Note: the PDK is modified. The flow below ran on IHP SG13G2 with a modified .lib file, in which the cells' delays, pin capacitances and power were randomly rescaled. The results are therefore not those of the original IHP SG13G2. The other PDK files (.lef, .gds, wire RC) are unchanged.

[src/rtl/cpu7_intr_ctl.sv]
// cpu7_intr_ctl: interrupt controller for the CSR exception-entry path.
// Owns ECFG.LIE and ESTAT.IS, picks the highest-index enabled pending source
// and hands it to ecl with a req/ack handshake. After an accepted interrupt,
// new requests stay blocked until CRMD.IE has been seen low.
// Optional build macro: INTR_SYNC_EN adds a 2-flop synchronizer on ext_intr
// and ipi_intr ahead of ESTAT.IS.
`ifndef LSOC1K_CSR_BIT
`define LSOC1K_CSR_BIT 14
`endif
`ifndef GRLEN
`define GRLEN 32
`endif

module cpu7_intr_ctl #(
  parameter logic [`LSOC1K_CSR_BIT-1:0] ECFG_ADDR  = 14'h4,
  parameter logic [`LSOC1K_CSR_BIT-1:0] ESTAT_ADDR = 14'h5,
  parameter int unsigned                IS_W       = 13
) (
  input  logic                       clk,
  input  logic                       resetn,
  input  logic [7:0]                 ext_intr,
  input  logic                       ipi_intr,
  input  logic                       timer_pend,
  input  logic                       crmd_ie,
  input  logic                       csr_wen,
  input  logic [`LSOC1K_CSR_BIT-1:0] csr_waddr,
  input  logic [`GRLEN-1:0]          csr_wdata,
  input  logic [`GRLEN-1:0]          csr_mask,
  input  logic [`LSOC1K_CSR_BIT-1:0] csr_raddr,
  output logic [`GRLEN-1:0]          intr_rdata,
  input  logic                       ecl_intr_ack,
  output logic                       intr_req,
  output logic [3:0]                 intr_vec,
  output logic                       intr_taken
);

  localparam int unsigned GRLEN_W = `GRLEN;
  // Bit 10 of LIE/IS is reserved and never holds a 1.
  localparam logic [IS_W-1:0] LIE_MASK = ~(IS_W'(1) << 10);

  typedef enum logic [1:0] {
    IDLE  = 2'd0,
    REQ   = 2'd1,
    TAKEN = 2'd2,
    HOLD  = 2'd3
  } state_e;

  state_e          state_q, state_d;
  logic [IS_W-1:0] lie_q, lie_d;
  logic [IS_W-1:0] is_q, is_d;
  logic [3:0]      intr_vec_q, intr_vec_d;
  logic            intr_req_q, intr_req_d;
  logic            intr_taken_q, intr_taken_d;

  logic [7:0]      ext_s;
  logic            ipi_s;
  logic [IS_W-1:0] pend_c;
  logic            elig_c;
  logic [3:0]      win_c;
  logic            ecfg_we_c, estat_we_c;

  logic unused_bits;
  assign unused_bits = ^{csr_wdata[GRLEN_W-1:IS_W], csr_mask[GRLEN_W-1:IS_W]};

`ifdef INTR_SYNC_EN
  logic [7:0] ext_s1_q, ext_s2_q;
  logic       ipi_s1_q, ipi_s2_q;

  // Two-stage synchronizer for the asynchronous interrupt lines.
  always_ff @(posedge clk) begin
    if (!resetn) begin
      ext_s1_q <= '0;
      ext_s2_q <= '0;
      ipi_s1_q <= 1'b0;
      ipi_s2_q <= 1'b0;
    end else begin
      ext_s1_q <= ext_intr;
      ext_s2_q <= ext_s1_q;
      ipi_s1_q <= ipi_intr;
      ipi_s2_q <= ipi_s1_q;
    end
  end

  assign ext_s = ext_s2_q;
  assign ipi_s = ipi_s2_q;
`else
  assign ext_s = ext_intr;
  assign ipi_s = ipi_intr;
`endif

  assign ecfg_we_c  = csr_wen && (csr_waddr == ECFG_ADDR);
  assign estat_we_c = csr_wen && (csr_waddr == ESTAT_ADDR);

  // Next LIE/IS: masked software writes plus per-cycle source sampling.
  always_comb begin
    lie_d = lie_q;
    if (ecfg_we_c) begin
      lie_d = ((lie_q & ~csr_mask[IS_W-1:0]) | (csr_wdata[IS_W-1:0] & csr_mask[IS_W-1:0]))
              & LIE_MASK;
    end
    is_d       = '0;
    is_d[1:0]  = is_q[1:0];
    if (estat_we_c) begin
      is_d[1:0] = (is_q[1:0] & ~csr_mask[1:0]) | (csr_wdata[1:0] & csr_mask[1:0]);
    end
    is_d[9:2]  = ext_s;
    is_d[11]   = timer_pend;
    is_d[12]   = ipi_s;
  end

  // CSR state registers.
  always_ff @(posedge clk) begin
    if (!resetn) begin
      lie_q <= '0;
      is_q  <= '0;
    end else begin
      lie_q <= lie_d;
      is_q  <= is_d;
    end
  end

  assign pend_c = is_q & lie_q;
  assign elig_c = (|pend_c) && crmd_ie;

  // Fixed priority: highest set index of the pending vector wins.
  always_comb begin
    win_c = '0;
    for (int i = 0; i < IS_W; i++) begin
      if (pend_c[i]) win_c = 4'(i);
    end
  end

  // Read mux; reflects register state before any same-cycle write.
  always_comb begin
    intr_rdata = '0;
    if (csr_raddr == ECFG_ADDR) begin
      intr_rdata = GRLEN_W'(lie_q);
    end else if (csr_raddr == ESTAT_ADDR) begin
      intr_rdata = GRLEN_W'(is_q);
    end
  end

  // Handshake FSM next state and registered-output next values.
  always_comb begin
    state_d    = state_q;
    intr_vec_d = intr_vec_q;
    unique case (state_q)
      IDLE: begin
        if (elig_c) begin
          state_d    = REQ;
          intr_vec_d = win_c;
        end
      end
      REQ: begin
        if (ecl_intr_ack) begin
          state_d = TAKEN;
        end else if (elig_c) begin
          intr_vec_d = win_c;
        end else begin
          state_d = IDLE;
        end
      end
      TAKEN: state_d = HOLD;
      HOLD: begin
        if (!crmd_ie) state_d = IDLE;
      end
      default: state_d = IDLE;
    endcase
    intr_req_d   = (state_d == REQ);
    intr_taken_d = (state_d == TAKEN);
  end

  // FSM state and output registers.
  always_ff @(posedge clk) begin
    if (!resetn) begin
      state_q      <= IDLE;
      intr_vec_q   <= '0;
      intr_req_q   <= 1'b0;
      intr_taken_q <= 1'b0;
    end else begin
      state_q      <= state_d;
      intr_vec_q   <= intr_vec_d;
      intr_req_q   <= intr_req_d;
      intr_taken_q <= intr_taken_d;
    end
  end

  assign intr_req   = intr_req_q;
  assign intr_vec   = intr_vec_q;
  assign intr_taken = intr_taken_q;

endmodule

[config.mk]
export PLATFORM = ihp-sg13g2
export DESIGN_NAME = cpu7_intr_ctl
export DESIGN_NICKNAME = d
export VERILOG_FILES = /design/src/rtl/cpu7_intr_ctl.sv
export SDC_FILE = /design/constraint.sdc
export NUM_CORES = 1
export LEC_CHECK = 0
export ABC_CLOCK_PERIOD_IN_PS = 1200
export BUFFER_PORTS_ARGS = -buffer_cell sg13g2_buf_2
export CAP_MARGIN = 20
export CELL_PAD_IN_SITES_DETAIL_PLACEMENT = 2
export CELL_PAD_IN_SITES_GLOBAL_PLACEMENT = 2
export CORE_AREA = 20 20 140 143
export DETAILED_ROUTE_END_ITERATION = 8
export DIE_AREA = 0 0 160 163
export GPL_ROUTABILITY_DRIVEN = 0
export LIB_FILES = /design/modified/sg13g2_stdcell_typ_1p20V_25C.lib
export PLACE_DENSITY = 0.89
export SYNTH_ARGS = -nofsm -noshare
export SYNTH_HDL_FRONTEND = slang
export SYNTH_SLANG_ARGS = --single-unit
[constraint.sdc]
create_clock -name clk -period 1.2 [get_ports clk]
set_clock_uncertainty 0.2 [all_clocks]
set_input_delay 0.06 -clock clk [delete_from_list [all_inputs] [get_ports clk]]
set_output_delay 0.06 -clock clk [all_outputs]
set_load 0.02 [all_outputs]
[ihp-sg13g2_excerpts/config.mk]
# From ihp-sg13g2/config.mk (excerpt)
# The design's config.mk overrides what is set with ?=.
export DONT_USE_CELLS += \
sg13g2_lgcp_1 \
sg13g2_sighold \
sg13g2_slgcp_1 \
sg13g2_dfrbp_2
export CORE_MARGIN ?= 17.5
export PLACE_DENSITY ?= 0.65
export MIN_ROUTING_LAYER    ?= Metal2
export MAX_ROUTING_LAYER    ?= Metal5
[ihp-sg13g2_excerpts/tech.lef]
# From ihp-sg13g2/lef/sg13g2_tech.lef (excerpt)
LAYER Metal1
  TYPE ROUTING ;
  DIRECTION HORIZONTAL ;
  PITCH 0.42 ;
  WIDTH 0.16 ;
END Metal1
LAYER Metal2
  TYPE ROUTING ;
  DIRECTION VERTICAL ;
  PITCH 0.48 ;
  WIDTH 0.20 ;
END Metal2
LAYER Metal3
  TYPE ROUTING ;
  DIRECTION HORIZONTAL ;
  PITCH 0.42 ;
  WIDTH 0.20 ;
END Metal3
LAYER Metal4
  TYPE ROUTING ;
  DIRECTION VERTICAL ;
  PITCH 0.48 ;
  WIDTH 0.20 ;
END Metal4
LAYER Metal5
  TYPE ROUTING ;
  DIRECTION HORIZONTAL ;
  PITCH 0.42 ;
  WIDTH 0.20 ;
END Metal5
# From ihp-sg13g2/lef/sg13g2_stdcell.lef (excerpt)
SITE CoreSite
  CLASS CORE ;
  SIZE 0.48 BY 3.78 ;
END CoreSite
[ihp-sg13g2_excerpts/setRC.tcl]
# From ihp-sg13g2/setRC.tcl (excerpt)
# Resistance in kohm and capacitance in pF, per um of wire. Final timing uses extracted values instead.
set_layer_rc -layer Metal2 -resistance 2.53519E-03 -capacitance 1.69121E-04
set_layer_rc -layer Metal3 -resistance 1.54329E-03 -capacitance 1.82832E-04
set_layer_rc -layer Metal4 -resistance 6.31424E-04 -capacitance 1.66454E-04
set_layer_rc -layer Metal5 -resistance 6.84051E-04 -capacitance 8.57431E-05
set_wire_rc -signal -resistance 2.07259E-03 -capacitance 1.73072E-04
set_wire_rc -clock -resistance 2.48603E-03 -capacitance 1.44812E-04
[ihp-sg13g2_excerpts/modified/cells.lib]
/* modified .lib (not the original values) */
/* An excerpt, not the whole library; the values are the modified ones that the flow read. Cells:
   for some kinds of gate, the type with the most instances after synthesis of run 1. It also covers
   part of the worst setup path after layout of run 1. Delay tables are given for some arcs of that
   path, cut to the rows and columns near its slews and loads. Where several tables fit an arc's
   edges, the slowest sets its delay; tables that set no delay on this path are left out. Further
   tables are examples, with their first few index points only. Other cells, attributes and tables
   are omitted. */
/* /design/modified/sg13g2_stdcell_typ_1p20V_25C.lib (modified) */
library (sg13g2_stdcell_typ_1p20V_25C) {
  delay_model : table_lookup;
  capacitive_load_unit (1,pf);
  leakage_power_unit : "1pW";
  time_unit : "1ns";
  voltage_unit : "1V";
  nom_voltage : 1.2;
  power_lut_template (POWER_7x7ds1) {
    variable_1 : input_transition_time;
    variable_2 : total_output_net_capacitance;
  }
  lu_table_template (TIMING_DELAY_7x7ds1) {
    variable_1 : input_net_transition;
    variable_2 : total_output_net_capacitance;
  }
  power_lut_template (passive_POWER_7x1ds1) {
    variable_1 : input_transition_time;
  }
  cell (sg13g2_a22oi_1) {
    area : 10.8486;
    cell_leakage_power : 109.703;
    pin (Y) {
      direction : "output";
      function : "!((A1*A2)+(B1*B2))";
      timing () {
        related_pin : "A2";
        timing_sense : negative_unate;
        timing_type : combinational;
        when : "(A1 * B1)";
        cell_fall (TIMING_DELAY_7x7ds1) {
          index_1 ("0.0186, 0.0966");
          index_2 ("0.001, 0.0234, 0.039");
          values ( \
            "0.041125, 0.121849, 0.176423", \
            "0.0667854, 0.153581, 0.208497" \
          );
        }
      }
      internal_power () {
        related_pin : "B2";
        rise_power (POWER_7x7ds1) {
          index_1 ("0.0186, 0.0966, 0.174");
          index_2 ("0.001, 0.0234");
          values ( \
            "0.00385925, 0.00422367", \
            "0.00346432, 0.00388644", \
            "0.00354248, 0.0038575" \
          );
        }
      }
    }
    pin (A1) {
      direction : "input";
      capacitance : 0.00251392;
      rise_capacitance : 0.00249526;
      fall_capacitance : 0.00253259;
    }
    pin (A2) {
      direction : "input";
      capacitance : 0.00250751;
      rise_capacitance : 0.00254912;
      fall_capacitance : 0.00246591;
    }
    pin (B1) {
      direction : "input";
      capacitance : 0.00246067;
      rise_capacitance : 0.00257179;
      fall_capacitance : 0.00234957;
    }
    pin (B2) {
      direction : "input";
      capacitance : 0.00244247;
      rise_capacitance : 0.00249382;
      fall_capacitance : 0.00239112;
    }
  }
  cell (sg13g2_and2_1) {
    area : 9.072;
    cell_leakage_power : 158.251;
    pin (X) {
      direction : "output";
      function : "(A*B)";
      timing () {
        related_pin : "A";
        timing_sense : positive_unate;
        timing_type : combinational;
        cell_rise (TIMING_DELAY_7x7ds1) {
          index_1 ("0.0186, 0.0966, 0.174");
          index_2 ("0.001, 0.0234");
          values ( \
            "0.0775681, 0.158046", \
            "0.11523, 0.196847", \
            "0.139945, 0.222528" \
          );
        }
      }
    }
    pin (A) {
      direction : "input";
      capacitance : 0.00223745;
      rise_capacitance : 0.00223905;
      fall_capacitance : 0.00223585;
    }
    pin (B) {
      direction : "input";
      capacitance : 0.00223179;
      rise_capacitance : 0.00227876;
      fall_capacitance : 0.00218481;
    }
  }
  cell (sg13g2_buf_1) {
    area : 7.2576;
    cell_leakage_power : 87.1504;
    pin (X) {
      direction : "output";
      function : "A";
      timing () {
        related_pin : "A";
        timing_sense : positive_unate;
        timing_type : combinational;
        cell_fall (TIMING_DELAY_7x7ds1) {
          index_1 ("0.0186, 0.0966");
          index_2 ("0.001, 0.0234");
          values ( \
            "0.0526983, 0.107891", \
            "0.0854813, 0.142136" \
          );
        }
      }
    }
    pin (A) {
      direction : "input";
      capacitance : 0.00174281;
      rise_capacitance : 0.0017654;
      fall_capacitance : 0.00172022;
    }
  }
  cell (sg13g2_dfrbpq_1) {
    area : 48.9888;
    cell_leakage_power : 699.407;
    pin (Q) {
      direction : "output";
      function : "IQ";
      timing () {
        related_pin : "CLK";
        timing_sense : non_unate;
        timing_type : rising_edge;
        cell_rise (TIMING_DELAY_7x7ds1) {
          index_1 ("0.0186, 0.0966, 0.174");
          index_2 ("0.001, 0.0234, 0.039");
          values ( \
            "0.154749, 0.21934, 0.262223", \
            "0.191944, 0.257105, 0.300103", \
            "0.217356, 0.282398, 0.325384" \
          );
        }
      }
    }
    pin (CLK) {
      direction : "input";
      capacitance : 0.00310204;
      rise_capacitance : 0.00332567;
      fall_capacitance : 0.00284114;
      internal_power () {
        rise_power (passive_POWER_7x1ds1) {
          index_1 ("0.0186, 0.0966, 0.174");
          values ( \
            "0.0170121, 0.0164172, 0.0164578" \
          );
        }
      }
    }
    pin (D) {
      direction : "input";
      capacitance : 0.00158997;
      rise_capacitance : 0.00157867;
      fall_capacitance : 0.00160129;
    }
    pin (RESET_B) {
      direction : "input";
      capacitance : 0.00569706;
      rise_capacitance : 0.00570818;
      fall_capacitance : 0.00568779;
    }
    ff (IQ,IQN) {
      clear : "RESET_B'";
      clocked_on : "CLK";
      next_state : "D";
    }
  }
  cell (sg13g2_inv_1) {
    area : 5.4432;
    cell_leakage_power : 95.1348;
    pin (Y) {
      direction : "output";
      function : "!(A)";
      timing () {
        related_pin : "A";
        timing_sense : negative_unate;
        timing_type : combinational;
        cell_rise (TIMING_DELAY_7x7ds1) {
          index_1 ("0.0186, 0.0966, 0.174");
          index_2 ("0.001, 0.0234");
          values ( \
            "0.0172743, 0.0713134", \
            "0.0334601, 0.106998", \
            "0.0415458, 0.135265" \
          );
        }
      }
      internal_power () {
        related_pin : "A";
        rise_power (POWER_7x7ds1) {
          index_1 ("0.0186, 0.0966, 0.174");
          index_2 ("0.001, 0.0234, 0.039");
          values ( \
            "0.00198906, 0.00255781, 0.00254999", \
            "0.00198848, 0.00224121, 0.00234164", \
            "0.00222883, 0.00216825, 0.00222891" \
          );
        }
      }
    }
    pin (A) {
      direction : "input";
      capacitance : 0.00332624;
      rise_capacitance : 0.00338627;
      fall_capacitance : 0.00326622;
    }
  }
  cell (sg13g2_mux2_1) {
    area : 18.144;
    cell_leakage_power : 344.875;
    pin (X) {
      direction : "output";
      function : "(!S*A0)+(S*A1)";
      timing () {
        related_pin : "A0";
        timing_sense : positive_unate;
        timing_type : combinational;
        cell_rise (TIMING_DELAY_7x7ds1) {
          index_1 ("0.0186, 0.0966");
          index_2 ("0.001, 0.0234, 0.039");
          values ( \
            "0.0730967, 0.138437, 0.179507", \
            "0.105955, 0.171603, 0.212762" \
          );
        }
      }
    }
    pin (A0) {
      direction : "input";
      capacitance : 0.00228005;
      rise_capacitance : 0.00231487;
      fall_capacitance : 0.00224523;
    }
    pin (A1) {
      direction : "input";
      capacitance : 0.00236538;
      rise_capacitance : 0.00240006;
      fall_capacitance : 0.0023307;
    }
    pin (S) {
      direction : "input";
      capacitance : 0.00414125;
      rise_capacitance : 0.0041792;
      fall_capacitance : 0.0041033;
    }
  }
  cell (sg13g2_nand3_1) {
    area : 9.072;
    cell_leakage_power : 66.2604;
    pin (Y) {
      direction : "output";
      function : "!(A*B*C)";
      timing () {
        related_pin : "C";
        timing_sense : negative_unate;
        timing_type : combinational;
        cell_fall (TIMING_DELAY_7x7ds1) {
          index_1 ("0.0966, 0.174, 0.3294");
          index_2 ("0.001, 0.0234");
          values ( \
            "0.058025, 0.156634", \
            "0.0699223, 0.175128", \
            "0.0862743, 0.2068" \
          );
        }
      }
    }
    pin (A) {
      direction : "input";
      capacitance : 0.00336933;
      rise_capacitance : 0.00341142;
      fall_capacitance : 0.00332725;
    }
    pin (B) {
      direction : "input";
      capacitance : 0.0035211;
      rise_capacitance : 0.00364444;
      fall_capacitance : 0.00339776;
    }
    pin (C) {
      direction : "input";
      capacitance : 0.00348563;
      rise_capacitance : 0.00362729;
      fall_capacitance : 0.00334397;
    }
  }
  cell (sg13g2_nor2_1) {
    area : 7.2576;
    cell_leakage_power : 114.434;
    pin (Y) {
      direction : "output";
      function : "!(A+B)";
    }
    pin (A) {
      direction : "input";
      capacitance : 0.00264539;
      rise_capacitance : 0.0026206;
      fall_capacitance : 0.00267019;
    }
    pin (B) {
      direction : "input";
      capacitance : 0.00253958;
      rise_capacitance : 0.00260371;
      fall_capacitance : 0.00247545;
    }
  }
  cell (sg13g2_nor4_2) {
    area : 21.7728;
    pin (Y) {
      direction : "output";
      function : "!(A+B+C+D)";
      timing () {
        related_pin : "A";
        timing_sense : negative_unate;
        timing_type : combinational;
        cell_rise (TIMING_DELAY_7x7ds1) {
          index_1 ("0.0186, 0.0966, 0.174");
          index_2 ("0.001, 0.0468, 0.078");
          values ( \
            "0.11454, 0.397697, 0.587609", \
            "0.14076, 0.424484, 0.615077", \
            "0.157913, 0.444604, 0.635413" \
          );
        }
      }
    }
    pin (A) {
      direction : "input";
      capacitance : 0.00501023;
      rise_capacitance : 0.00495234;
      fall_capacitance : 0.0050681;
    }
    pin (B) {
      direction : "input";
      capacitance : 0.00497393;
      rise_capacitance : 0.00495883;
      fall_capacitance : 0.00498902;
    }
    pin (C) {
      direction : "input";
      capacitance : 0.00493469;
      rise_capacitance : 0.00495913;
      fall_capacitance : 0.00491025;
    }
    pin (D) {
      direction : "input";
      capacitance : 0.00481455;
      rise_capacitance : 0.00497525;
      fall_capacitance : 0.00465386;
    }
  }
  cell (sg13g2_o21ai_1) {
    area : 9.072;
    cell_leakage_power : 181.095;
    pin (Y) {
      direction : "output";
      function : "!((A1+A2)*B1)";
      timing () {
        related_pin : "A1";
        timing_sense : negative_unate;
        timing_type : combinational;
        cell_rise (TIMING_DELAY_7x7ds1) {
          index_1 ("0.0186, 0.0966, 0.174");
          index_2 ("0.001, 0.0234");
          values ( \
            "0.0588205, 0.196792", \
            "0.0839065, 0.225308", \
            "0.100218, 0.249713" \
          );
        }
      }
    }
    pin (A1) {
      direction : "input";
      capacitance : 0.00293325;
      rise_capacitance : 0.00301384;
      fall_capacitance : 0.00285266;
    }
    pin (A2) {
      direction : "input";
      capacitance : 0.00290632;
      rise_capacitance : 0.00306896;
      fall_capacitance : 0.00274368;
    }
    pin (B1) {
      direction : "input";
      capacitance : 0.00279238;
      rise_capacitance : 0.00287067;
      fall_capacitance : 0.00271409;
    }
  }
  cell (sg13g2_tiehi) {
    area : 7.2576;
    cell_leakage_power : 44.1302;
    pin (L_HI) {
      direction : "output";
      function : "1";
    }
  }
}
Results with the modified .lib:
======== Word-level counts from Yosys, hierarchy flattened ========
Cells that the tools add are included.
W data, S select, Z words.
operators by class
  equality and inequality tests ........... 10
  multiplexer cells ....................... 22
  bitwise logic cells ..................... 9
  reductions and logical operators ........ 7
operators with widths
  operator               count
  $eq A14 B3 Y1 const B  4
  $mux W4                13
  $and A13 B13 Y13       3
  $mux W13               2
  $not A13 Y13           1
  $or A13 B13 Y13        1
  $reduce_or A13 Y1      1
  $mux W2                4
  $pmux W2 S4            1
  $pmux W4 S2            1
  $eq A2 B2 Y1 const B   3
  $and A2 B2 Y2          2
  $eq A2 B1 Y1 const B   2
  $logic_and A1 B1 Y1    3
  $logic_not A2 Y1       1
  $ne A2 B2 Y1 const B   1
  $not A2 Y2             1
  $or A2 B2 Y2           1
  $reduce_and A2 Y1      1
  $reduce_bool A2 Y1     1
  $mux W1                1
word-level totals
  flip-flop bits (word level) ............. 33
  bits of input ports ..................... 107
  output and inout bits ................... 38
  word-level logic and storage cells ...... 56

======== Logic depth before layout (Yosys ltp) ========
Gate-level depths: netlist of run 1.
  depth in word-level cells ............... 16
  gate-level depth with buffers ........... 6
  gate-level depth less buffers ........... 5

======== Worst setup path after synthesis of run 1 ========
Ideal clock, no wire load.
  path type ............................... register -> register
  start ................................... register lie_q[12]
  end ..................................... register intr_vec_q[0] (netlist: intr_vec[0])
  library setup time ...................... 0.133 ns
  data arrival time ....................... 0.740 ns
  required time ........................... 0.867 ns
  setup slack ............................. 0.127 ns
  stages on the path, launching flop included .. 6
  path buffers ............................ 0
  period minus slack after synthesis ...... 1.073 ns
  cells stage by stage .................... dfrbpq_1 -> a22oi_1 -> nand4_1 -> o21ai_1 -> nor2_1 -> a221oi_1
between the ends
  word-level cells in the longest chain between the ends .. 6
  elaborated cells between the ends (all ways) .. 7
  those cells by class .................... mux (4); bitwise (1); reduce/logical (2)
ends and longest elaborated chain
  element                 RTL line  text
  start, declared         49        logic [IS_W-1:0] lie_q, lie_d;
  start signal, assigned  117       lie_q <= lie_d;
  $and A13 B13 Y13 *      122       assign pend_c = is_q & lie_q;
  $reduce_or A13 Y1       123       assign elig_c = (|pend_c) && crmd_ie;
  $logic_and A1 B1 Y1     123
  $mux W4 *               149, 157
  $mux W4                 155       if (ecl_intr_ack) begin
  $pmux W4 S2 *           147       unique case (state_q)
  end signal, assigned    182       intr_vec_q <= intr_vec_d;
  end, declared           51        logic [3:0] intr_vec_q, intr_vec_d;
Mark *: on every way between the ends. The rest lies on a longest branch, timed or not. The select of a mux whose other input is x is not followed.
A chain may end at the register's enable or synchronous reset.

======== Worst setup path in the final report of run 1 ========
  start ................................... input port csr_raddr[5]
  end ..................................... output port intr_rdata[6]
between the ends
  word-level cells in the longest chain between the ends .. 3
  elaborated cells between the ends (all ways) .. 4
  those cells by class .................... eq/ne (2); mux (2)
ends and longest elaborated chain
  element          RTL line  text
  start, declared  29        input logic [`LSOC1K_CSR_BIT-1:0] csr_raddr,
  $eq A14 B3 Y1    138       end else if (csr_raddr == ESTAT_ADDR) begin
  $mux W13         138
  $mux W13 *       136       if (csr_raddr == ECFG_ADDR) begin
  end, declared    30        output logic [`GRLEN-1:0] intr_rdata,
Mark *: on every way between the ends. The rest lies on a longest branch, timed or not.

======== Use of the excerpt's cells after synthesis of run 1 ========
cells by type
  cell              count  area (sq um)
  dfrbpq_1          32     1,567.6
  inv_1             31     168.7
  buf_1             23     166.9
  a22oi_1           21     227.8
  and2_1            15     136.1
  nand3_1           15     136.1
  nor2_1            7      50.8
  nor4_2            5      108.9
  o21ai_1           5      45.4
  mux2_1            2      36.3
  tiehi             1      7.3
  other types (19)  61     734.8
  all cells         218    3,386.7

======== Cell delays on the worst setup path of the routed design of run 1 ========
Extracted parasitics: loads include the wires, and delays are computed at the effective capacitance, not at the whole load.
start of the path
  path type ............................... input -> output
  arrival at the input port ............... 0.0600 ns
arc by arc
  cell     arc    edges       wire delay to the input (ns)  input transition (ns)  fanout  load (pF)  arc delay (ns)  arrival at the output (ns)
  buf_16   A->X   fall->fall  0.0002                        0.0003                 1       0.0060     0.0553          0.1155
  nor4_2   A->Y   fall->rise  0.0000                        0.0166                 1       0.0067     0.1489          0.2644
  nand3_1  C->Y   rise->fall  0.0001                        0.1195                 2       0.0128     0.1145          0.3789
  buf_1    A->X   fall->fall  0.0002                        0.0912                 1       0.0052     0.0939          0.4730
  nor4_2   D->Y   fall->rise  0.0000                        0.0279                 1       0.0102     0.1247          0.5978
  buf_8    A->X   rise->rise  0.0001                        0.1498                 4       0.0430     0.1271          0.7250
  buf_1    A->X   rise->rise  0.0015                        0.0390                 1       0.0048     0.0696          0.7961
  a22oi_1  A2->Y  rise->fall  0.0001                        0.0297                 1       0.0084     0.0719          0.8681
  inv_1    A->Y   fall->rise  0.0001                        0.0688                 1       0.0093     0.0523          0.9205
  buf_8    A->X   rise->rise  0.0001                        0.0445                 1       0.0306     0.0798          1.0004
at the end point
  data arrival time ....................... 1.0014 ns
  required time ........................... 0.9400 ns
  setup slack ............................. -0.0614 ns

Results with the modified .lib:
==> flow_summary.yaml, run 1 <==
hold_path:
  holdPathStages: 5
  min_to: "is_q[0]"
  hold_path_class: "input port to flip-flop"
  hp-start: "csr_waddr[0]"
floorplan:
  fp.dieW_um: 160
  die_h_um: 163
  design.die.area_um2: 26080
  io-pin-count: 145
  initial_utilization_pct: 24.19
  n_tap_cell: 0
  rows: 31
  core-area_um2: 14010
sta:
  min_period_over_period_pct: 105.1
  final_critical_path_setup_slack_ns: -0.06138
  maxClockFrequency_ghz: 0.7928
  drv_fanout: 0
  setup_viol: 12
  layout_min_cycle_time_ns: 1.261
  unrepaired_setup_endpoints_after_global_routing: "yes"
  slew_headroom_pct: 90.53
  final_max_slew_viol_count: 0
  worst-slew-pin-transition_ns: 0.2373
  finalHoldViolations: 0
run:
  drv_cap: 0
global_routing:
  number_of_antenna_violations_at_the_first_check_in_global_routing: 0
  maximum_number_of_pins_on_one_net_before_global_route_repair: 9
  overall_global_routing_resource_usage_pct: 5.879
  first_pass_grt_wire_length_um: 16680
  grt_remaining_overflow: 0
  grt_pass1_vias: 2225
detailed_routing:
  detailroute.wirelength.metal3_um: 4514
  first_pass_iters: 4
  vias: 2081
  routed_wl_um: 11960
  route.detailed.wl_per_inst_um: 28.82
  route.detailed.vias_per_inst: 5.014
  antenna_left: 0
  drt_first_iter_violations: 120
  detail_route.wirelength.metal2_um: 7173
  metal4WireLength_um: 270
  drt_drc_violations_left: 0
cts:
  clk_latency_worst_skew_pair_ns: 0.22
  tritoncts_num_sinks: 32
  cts_buffers: 9
  htree_num_levels: 3
  cts_buffer_depth: 2
  clock_tree_from_tritoncts: "built"
  clk_pin_slew_ns: 0.04
  ctsRootBufferMaster: "sg13g2_buf_4"
yosys:
  synth_warnings: 1
  synth_comb_area_leader: "compound AO/OA/AOI/OAI gates"
  synth_area_um2: 3387
  gate_count_of_the_mapped_netlist: 218
  sequential_cell_area_fraction_in_the_yosys_report_pct: 46.29
  synth_ff_type: "sg13g2_dfrbpq_1"
  postSynthAreaPerCell_um2: 15.54
  netlist_cell_types: 30
  synth.area.mux_share_pct: 1.071
  synth_xor_xnor_area_share_pct: 0
  synth.ff_latch_count: 32
  synth_compound_gate_area_share_pct: 20.87
  synthSimpleGateAreaFrac_pct: 19.50
status:
  violations: "setup timing"
  outcome: "complete, but fails checks"
worst_setup_path:
  critical_path_required_ns: 0.94
  cp-start-kind: "input port"
  r2r_cells: 6
  rr_startpoint: "lie_q[3]"
  crit_path_cell_chain: "buf_16 -> nor4_2 -> nand3_1 -> buf_1 -> nor4_2 -> buf_8 -> buf_1 -> a22oi_1 -> inv_1 -> buf_8"
  r2r-end: "intr_req"
  cp.arrival_ns: 1.00
  worst-path-max-fanout: 4
  slowest_delay_ns: 0.15
  crit_type: "input port to output pin"
  endpoint_kind: "output pin"
  slowest_stage: "sg13g2_nor4_2"
  setup.reg_to_reg.worst_slack_ns: 0
power:
  power.density_cell_area_nw_per_um2: 570.0
  max-vdd-ir-drop_mv: 6.579
  cellLeakagePower_nw: 434.6
  report.power.total_w: 0.003285
final_layout:
  final_nets: 524
  antenna_cells_inserted: 0
  register_area_um2: 1573
  area_delta_synth_final_pct: 70.11
  postLayoutCoreUtil_pct: 41.15
  total_area_of_multi_input_combinational_cells_um2: 1413
  fillerInstances: 944
  stdcell_count: 415
  drive_above_1_share_pct: 33.01
  final_cell_mix: "sg13g2_buf_2 (74), sg13g2_dlygate4sd3_1 (42), sg13g2_tiehi (32)"
  most_common_library_cell_in_the_layout_ignoring_fill_and_taps: "sg13g2_buf_2"
place:
  dpl.cell_count: 352
  pre_cts_ws_ns: -0.1111
  place.port_buffers: 84
  dp_hpwl_um: 8942
## flip-flops by register name, indices dropped and copies added (netlist names)
signal and flops:
intr_req 1, intr_taken 1, lie_q 12, is_q 12
intr_vec 4, state_q 2
## report_power, final
group	internal (W)	total [W]	switching, W
Combinational	0.000241	0.000344	0.000103
Clock	0.000425	0.000689	0.000263
Sequential	0.00224	0.00225	0.00000850
## metal layers
| layer | vias to the layer above | GRT usage (%) | share of wire (%) |
|---|---|---|---|
| Metal2 | 924 | 16.73 | 60 |
| Metal1 | 1108 | - | - |
| Metal5 | - | 0 | 0 |
| Metal3 | 49 | 7.949 | 38 |
| Metal4 | 0 | 0 | 2.3 |
## worst max-delay path by stage
stage / from / to / slack [ns] / cells past startpoint
after global routing: csr_raddr[5] / intr_rdata[6] / -0.13 / 10
after CTS: csr_raddr[4] / intr_rdata[9] / -0.03 / 9
after detailed placement: csr_raddr[4] / intr_rdata[5] / -0.11 / 8
after global placement: csr_raddr[8] / intr_rdata[5] / -0.04 / 8
after floorplan: lie_q[12] / intr_vec[0] / 0.13 / 5
final: csr_raddr[5] / intr_rdata[6] / -0.06 / 10
## logic make-up after synthesis
family / count (synthesis)
simple gates: 65
compound gates: 59
buf+inv: 58
flops: 32
mux: 2
other cells: 2
## cells in the mapped netlist (2+ instances only)
cell	instances	area [um^2]
sg13g2_a21o_1	4	50.80
sg13g2_a21o_2	8	116.1
sg13g2_a21oi_1	7	63.50
sg13g2_a21oi_2	10	145.2
sg13g2_a221oi_1	4	58.06
sg13g2_a22oi_1	21	227.8
sg13g2_and2_1	15	136.1
sg13g2_buf_1	23	166.9
sg13g2_buf_2	2	18.14
sg13g2_buf_8	2	47.17
sg13g2_dfrbpq_1	32	1568
sg13g2_inv_1	31	168.7
sg13g2_mux2_1	2	36.29
sg13g2_nand2_1	6	43.55
sg13g2_nand2b_1	3	27.22
sg13g2_nand3_1	15	136.1
sg13g2_nand4_1	3	32.66
sg13g2_nor2_1	7	50.80
sg13g2_nor2b_1	2	18.14
sg13g2_nor2b_2	2	25.40
sg13g2_nor4_1	2	21.77
sg13g2_nor4_2	5	108.9
sg13g2_o21ai_1	5	45.36
## worst max-delay path: cells and delay by family
kind / cells / cell delay [ns]
AOI/OAI and AO/OA: 1 / 0.07
buffers and inverters: 6 / 0.48
and+or+nand+nor: 3 / 0.38
## metrics by stage
stage	hold slack (ns)	TNS (ns)	area, um^2
global placement	0.01412	-0.2742	4483
floorplan	-0.05457	0	3750
detailed placement	0.01777	-1.170	4483
finish	0.03706	-0.4602	5763
global route	0.02216	-1.353	5763
CTS	0.008662	-0.2539	5449
## repair_timing
action | CTS | global route
setup buffers | 4 | 8
endpoints found under the setup margin | 13 | 21
pin swaps | 6 | 12
gates resized for setup | 9 | 30
hold endpoints to repair | 30 | 6
hold buffers | 42 | 1
## cell type report
| type | instances | share of cell area, % |
|---|---|---|
| timing repair buffer | 165 | 36.43 |
| sequential | 32 | 27.30 |
| multi-input combinational | 126 | 24.53 |
| tie | 52 | 6.549 |
| inverter | 31 | 2.928 |
| clock buffer | 9 | 2.267 |
(Power assumes the default switching activity.)
==> inputs of run 2 (changes only) <==
CELL_PAD_IN_SITES_DETAIL_PLACEMENT = unset   (was 2)
CELL_PAD_IN_SITES_GLOBAL_PLACEMENT = unset   (was 2)
CORE_AREA = 20 20 109 112   (was 20 20 140 143)
DIE_AREA = 0 0 129 132   (was 0 0 160 163)
PLACE_DENSITY = 0.91   (was 0.89)
Results with the modified .lib:
==> flow_summary.yaml, run 2 (synthesis gave the netlist of run 1 again) <==
status:
  outcome: "complete, but fails checks"
  violations: "setup timing"
sta:
  drv_fanout: 0
  fin_hold_ws_ns: 0.004861
  final_max_slew_viol_count: 0
  min_period_over_period_pct: 100.9
  maxClockFrequency_ghz: 0.8255
  slew_headroom_pct: 90.68
  finalHoldViolations: 0
  worst-slew-pin-transition_ns: 0.2337
  setup_viol: 1
  layout_min_cycle_time_ns: 1.211
  final_critical_path_setup_slack_ns: -0.01138
  unrepaired_setup_endpoints_after_global_routing: "yes"
worst_setup_path:
  endpoint_kind: "flip-flop"
  crit_type: "flip-flop to flip-flop"
  rr_startpoint: "is_q[1]"
  worst-path-max-fanout: 4
  cp-start-kind: "flip-flop"
  worst_setup_path_startpoint: "is_q[1]"
  critical_path_required_ns: 1.07
  cp.arrival_ns: 1.08
power:
  cellLeakagePower_nw: 160.2
  power.density_cell_area_nw_per_um2: 593.4
  max-vdd-ir-drop_mv: 11.78
detailed_routing:
  drt_first_iter_violations: 138
  vias: 2037
  first_pass_iters: 4
  route.detailed.wl_per_inst_um: 24.16
  drt_drc_violations_left: 0
  detailroute.wirelength.metal3_um: 3660
  metal4WireLength_um: 557
  antenna_left: 0
  routed_wl_um: 9711
  detail_route.wirelength.metal2_um: 5491
  highest_layer: "Metal5"
  route.detailed.vias_per_inst: 5.067
final_layout:
  final_cell_mix: "sg13g2_buf_2 (78), sg13g2_dlygate4sd3_1 (39), sg13g2_tiehi (32)"
  antenna_cells_inserted: 0
  most_common_library_cell_in_the_layout_ignoring_fill_and_taps: "sg13g2_buf_2"
  area_delta_synth_final_pct: 61.81
  final_nets: 511
  postLayoutCellArea_um2: 5481
  fillerInstances: 340
  register_area_um2: 1573
  drive_above_1_share_pct: 33.08
  total_area_of_multi_input_combinational_cells_um2: 1413
floorplan:
  design.die.area_um2: 17030
  initial_utilization_pct: 43.88
  io-pin-count: 145
  n_tap_cell: 0
  core-area_um2: 7720
  fp.dieW_um: 129
  die_h_um: 132
  rows: 23
place:
  dp_hpwl_um: 7447
  place_area_um2: 4451
  place.port_buffers: 84
hold_path:
  hp-start: "csr_waddr[0]"
  hold_path_class: "input port to flip-flop"
global_routing:
  grt_pass1_vias: 1970
  number_of_antenna_violations_at_the_first_check_in_global_routing: 0
  overall_global_routing_resource_usage_pct: 7.485
  grt_remaining_overflow: 0
  maximum_number_of_pins_on_one_net_before_global_route_repair: 9
  first_pass_grt_wire_length_um: 13740
cts:
  ctsRootBufferMaster: "sg13g2_buf_4"
  cts_buffer_depth: 2
  cts_buffers: 9
  clk_pin_slew_ns: 0.04
  clock_tree_from_tritoncts: "built"
  htree_num_levels: 3
  clk_latency_worst_skew_pair_ns: 0.21
  tritoncts_num_sinks: 32
run:
  drv_cap: 0
run 2: changes by cell type in the layout (fill, tap and decap cells not counted):
cell	previous run	this run
sg13g2_inv_2	0	1
sg13g2_buf_16	2	1
sg13g2_buf_1	28	23
sg13g2_buf_2	74	78
sg13g2_dlygate4sd3_1	42	39
sg13g2_buf_8	19	11
sg13g2_inv_1	31	30
run 2: routing by layer:
| layer | vias up | global-route usage (%) |
|---|---|---|
| Metal1 | 1077 | - |
| Metal2 | 866 | 20.05 |
| Metal3 | 92 | 10.28 |
| Metal4 | 2 | 0.6719 |
| Metal5 | - | 0 |
run 2: where the power goes:
group,switching (W),total (W),internal (W)
logic,0.0000993,0.000322,0.000222
clock network,0.000254,0.000679,0.000425
registers,0.00000775,0.00225,0.00224
run 2: critical path, stage by stage, from the launching register on:
cell             delay [ns]
sg13g2_dfrbpq_1        0.21
sg13g2_a22oi_1         0.13
sg13g2_nand4_1         0.11
sg13g2_o21ai_1         0.14
sg13g2_buf_1           0.11
sg13g2_nor2_2          0.04
sg13g2_a221oi_1        0.13
run 2: final timing paths:
path                            slack [ns]  cells past startpoint          end
worst max register to register       -0.01                      6  intr_vec[0]
worst min-delay path                 0.005                      5     lie_q[5]
worst max-delay path                 -0.01                      6  intr_vec[0]
worst min register to register        0.08                      2  intr_vec[1]
run 2: area by class of cell:
| cell class | count | area share (%) |
|---|---|---|
| inverter | 31 | 3.112 |
| tie | 52 | 6.885 |
| timing repair buffer | 152 | 33.13 |
| multi-input combinational | 126 | 25.79 |
| clock buffer | 9 | 2.383 |
| sequential | 32 | 28.70 |
run 2: timing repair:
action | in CTS | in global routing
setup endpoints to repair | 8 | 16
pin swaps | 2 | 13
hold buffers | 39 | 0
setup buffers | 2 | 5
gates resized for setup | 1 | 25
hold endpoints to repair | 32 | 0
run 2: stage by stage:
step                power [W]  cells  util, %  setup WS (ns)  TNS (ns)
detailed placement   0.002462    348    57.65       -0.03753   -0.3903
finish               0.003253    402    71.00       -0.01138  -0.01138
floorplan            0.002361    268        -         0.1271         0
global placement     0.002456    348    57.65       -0.01103  -0.01103
CTS                  0.003234    398    67.80        0.01283         0
global route         0.003319    402    71.00       -0.03765   -0.1820
==> inputs of run 3 (changes only) <==
BUFFER_PORTS_ARGS = -buffer_cell sg13g2_buf_1   (was -buffer_cell sg13g2_buf_2)
GPL_TIMING_DRIVEN = 0   (was unset)
Results with the modified .lib:
==> flow_summary.yaml, run 3 (synthesis gave the netlist of run 1 again) <==
worst_setup_path:
  worst_setup_path_startpoint: "csr_raddr[6]"
  worst-path-max-fanout: 8
  cp.arrival_ns: 1.07
  endpoint_kind: "output pin"
  crit_type: "input port to output pin"
  cp-start-kind: "input port"
  critical_path_required_ns: 0.94
  rr_startpoint: "lie_q[3]"
sta:
  unrepaired_setup_endpoints_after_global_routing: "yes"
  worst-slew-pin-transition_ns: 0.2490
  slew_headroom_pct: 90.07
  min_period_over_period_pct: 110.6
  fin_hold_ws_ns: -0.02313
  layout_min_cycle_time_ns: 1.327
  finalSetupTns_ns: -1.105
  setup_viol: 12
  final_critical_path_setup_slack_ns: -0.1274
  drv_fanout: 0
  maxClockFrequency_ghz: 0.7533
  finalHoldViolations: 4
  final_max_slew_viol_count: 0
detailed_routing:
  drt_first_iter_violations: 188
  vias: 2250
  antenna_left: 0
  route.detailed.wl_per_inst_um: 25.98
  first_pass_iters: 4
  routed_wl_um: 11020
  drt_drc_violations_left: 0
  route.detailed.vias_per_inst: 5.307
status:
  violations: "hold timing, setup timing"
  outcome: "complete, but fails checks"
global_routing:
  grt_remaining_overflow: 0
  first_pass_grt_wire_length_um: 15610
  number_of_antenna_violations_at_the_first_check_in_global_routing: 0
  overall_global_routing_resource_usage_pct: 8.629
  maximum_number_of_pins_on_one_net_before_global_route_repair: 9
  grt_pass1_vias: 2064
cts:
  hold_buffers: 41
  clock_tree_from_tritoncts: "built"
  cts_buffer_depth: 2
  clk_latency_worst_skew_pair_ns: 0.22
  clk_pin_slew_ns: 0.04
  tritoncts_num_sinks: 32
  ctsRootBufferMaster: "sg13g2_buf_4"
  htree_num_levels: 3
  cts_buffers: 9
floorplan:
  io-pin-count: 145
  rows: 23
  core-area_um2: 7720
  fp.dieW_um: 129
  initial_utilization_pct: 43.88
  design.die.area_um2: 17030
  die_h_um: 132
  n_tap_cell: 0
final_layout:
  final_cell_mix: "sg13g2_buf_1 (109), sg13g2_dlygate4sd3_1 (41), sg13g2_tiehi (32)"
  drive_above_1_share_pct: 15.33
  final_nets: 533
  antenna_cells_inserted: 0
  area_delta_synth_final_pct: 65.40
  postLayoutCellArea_um2: 5603
  most_common_library_cell_in_the_layout_ignoring_fill_and_taps: "sg13g2_buf_1"
place:
  place_area_um2: 4404
  pre_cts_ws_ns: -0.2572
  dp_hpwl_um: 7904
  place.port_buffers: 83
power:
  max-vdd-ir-drop_mv: 10.86
  report.power.total_w: 0.003253
  cellLeakagePower_nw: 151.2
  power.density_cell_area_nw_per_um2: 580.6
hold_path:
  hold_path_class: "input port to flip-flop"
  hp-start: "csr_waddr[0]"
run:
  drv_cap: 0
==> run 3: final timing paths <==
kind                            cells past startpoint             to  slack (ns)
worst min-delay path                                5       lie_q[6]       -0.02
worst min register to register                      2    intr_vec[1]        0.07
worst max register to register                      6    intr_vec[1]           0
worst max-delay path                                9  intr_rdata[1]       -0.13
==> run 3: critical path, cell delays in order <==
cell and delay [ns]:
sg13g2_buf_1 0.06, sg13g2_nor4_2 0.16, sg13g2_nand3_1 0.13, sg13g2_nor4_2 0.22, sg13g2_buf_2 0.15, sg13g2_buf_8 0.08, sg13g2_a22oi_1 0.06, sg13g2_inv_1 0.06
sg13g2_buf_8 0.08
==> run 3: through the flow <==
step	utilization, %	instances
2_1_floorplan	-	268
3_5_place_dp	57.04	358
5_1_grt	72.57	424
6_report	72.57	424
3_3_place_gp	56.38	351
4_1_cts	70.27	413
==> run 3: final cells by class <==
cell class / count / area, um^2
Multi-Input combinational cell: 126 / 1404
Buffer: 27 / 232.2
Clock buffer: 9 / 130.6
Tie cell: 52 / 377.4
Fill cell: 353 / 2117
Inverter: 31 / 168.7
Timing Repair Buffer: 147 / 1715
Sequential cell: 32 / 1575
==> run 3: layer usage <==
layer	up-vias	routed length [um]	track usage (%)
Metal5	-	0	0
Metal4	0	1032	0.5644
Metal3	155	3899	10.99
Metal2	975	6082	24.40
Metal1	1120	-	-
==> run 3: power breakdown <==
part           total (W)  internal (W)  switching, W
combinational   0.000316      0.000210      0.000106
sequential       0.00225       0.00224    0.00000806
clock           0.000685      0.000425      0.000259
total            0.00325       0.00288      0.000374
==> run 3: repair_timing <==
action,4_1_cts,5_1_grt
hold endpoints to repair,30,4
endpoints found under the setup margin,21,21
setup buffers,5,11
pin swaps,15,13
resized for setup,27,16
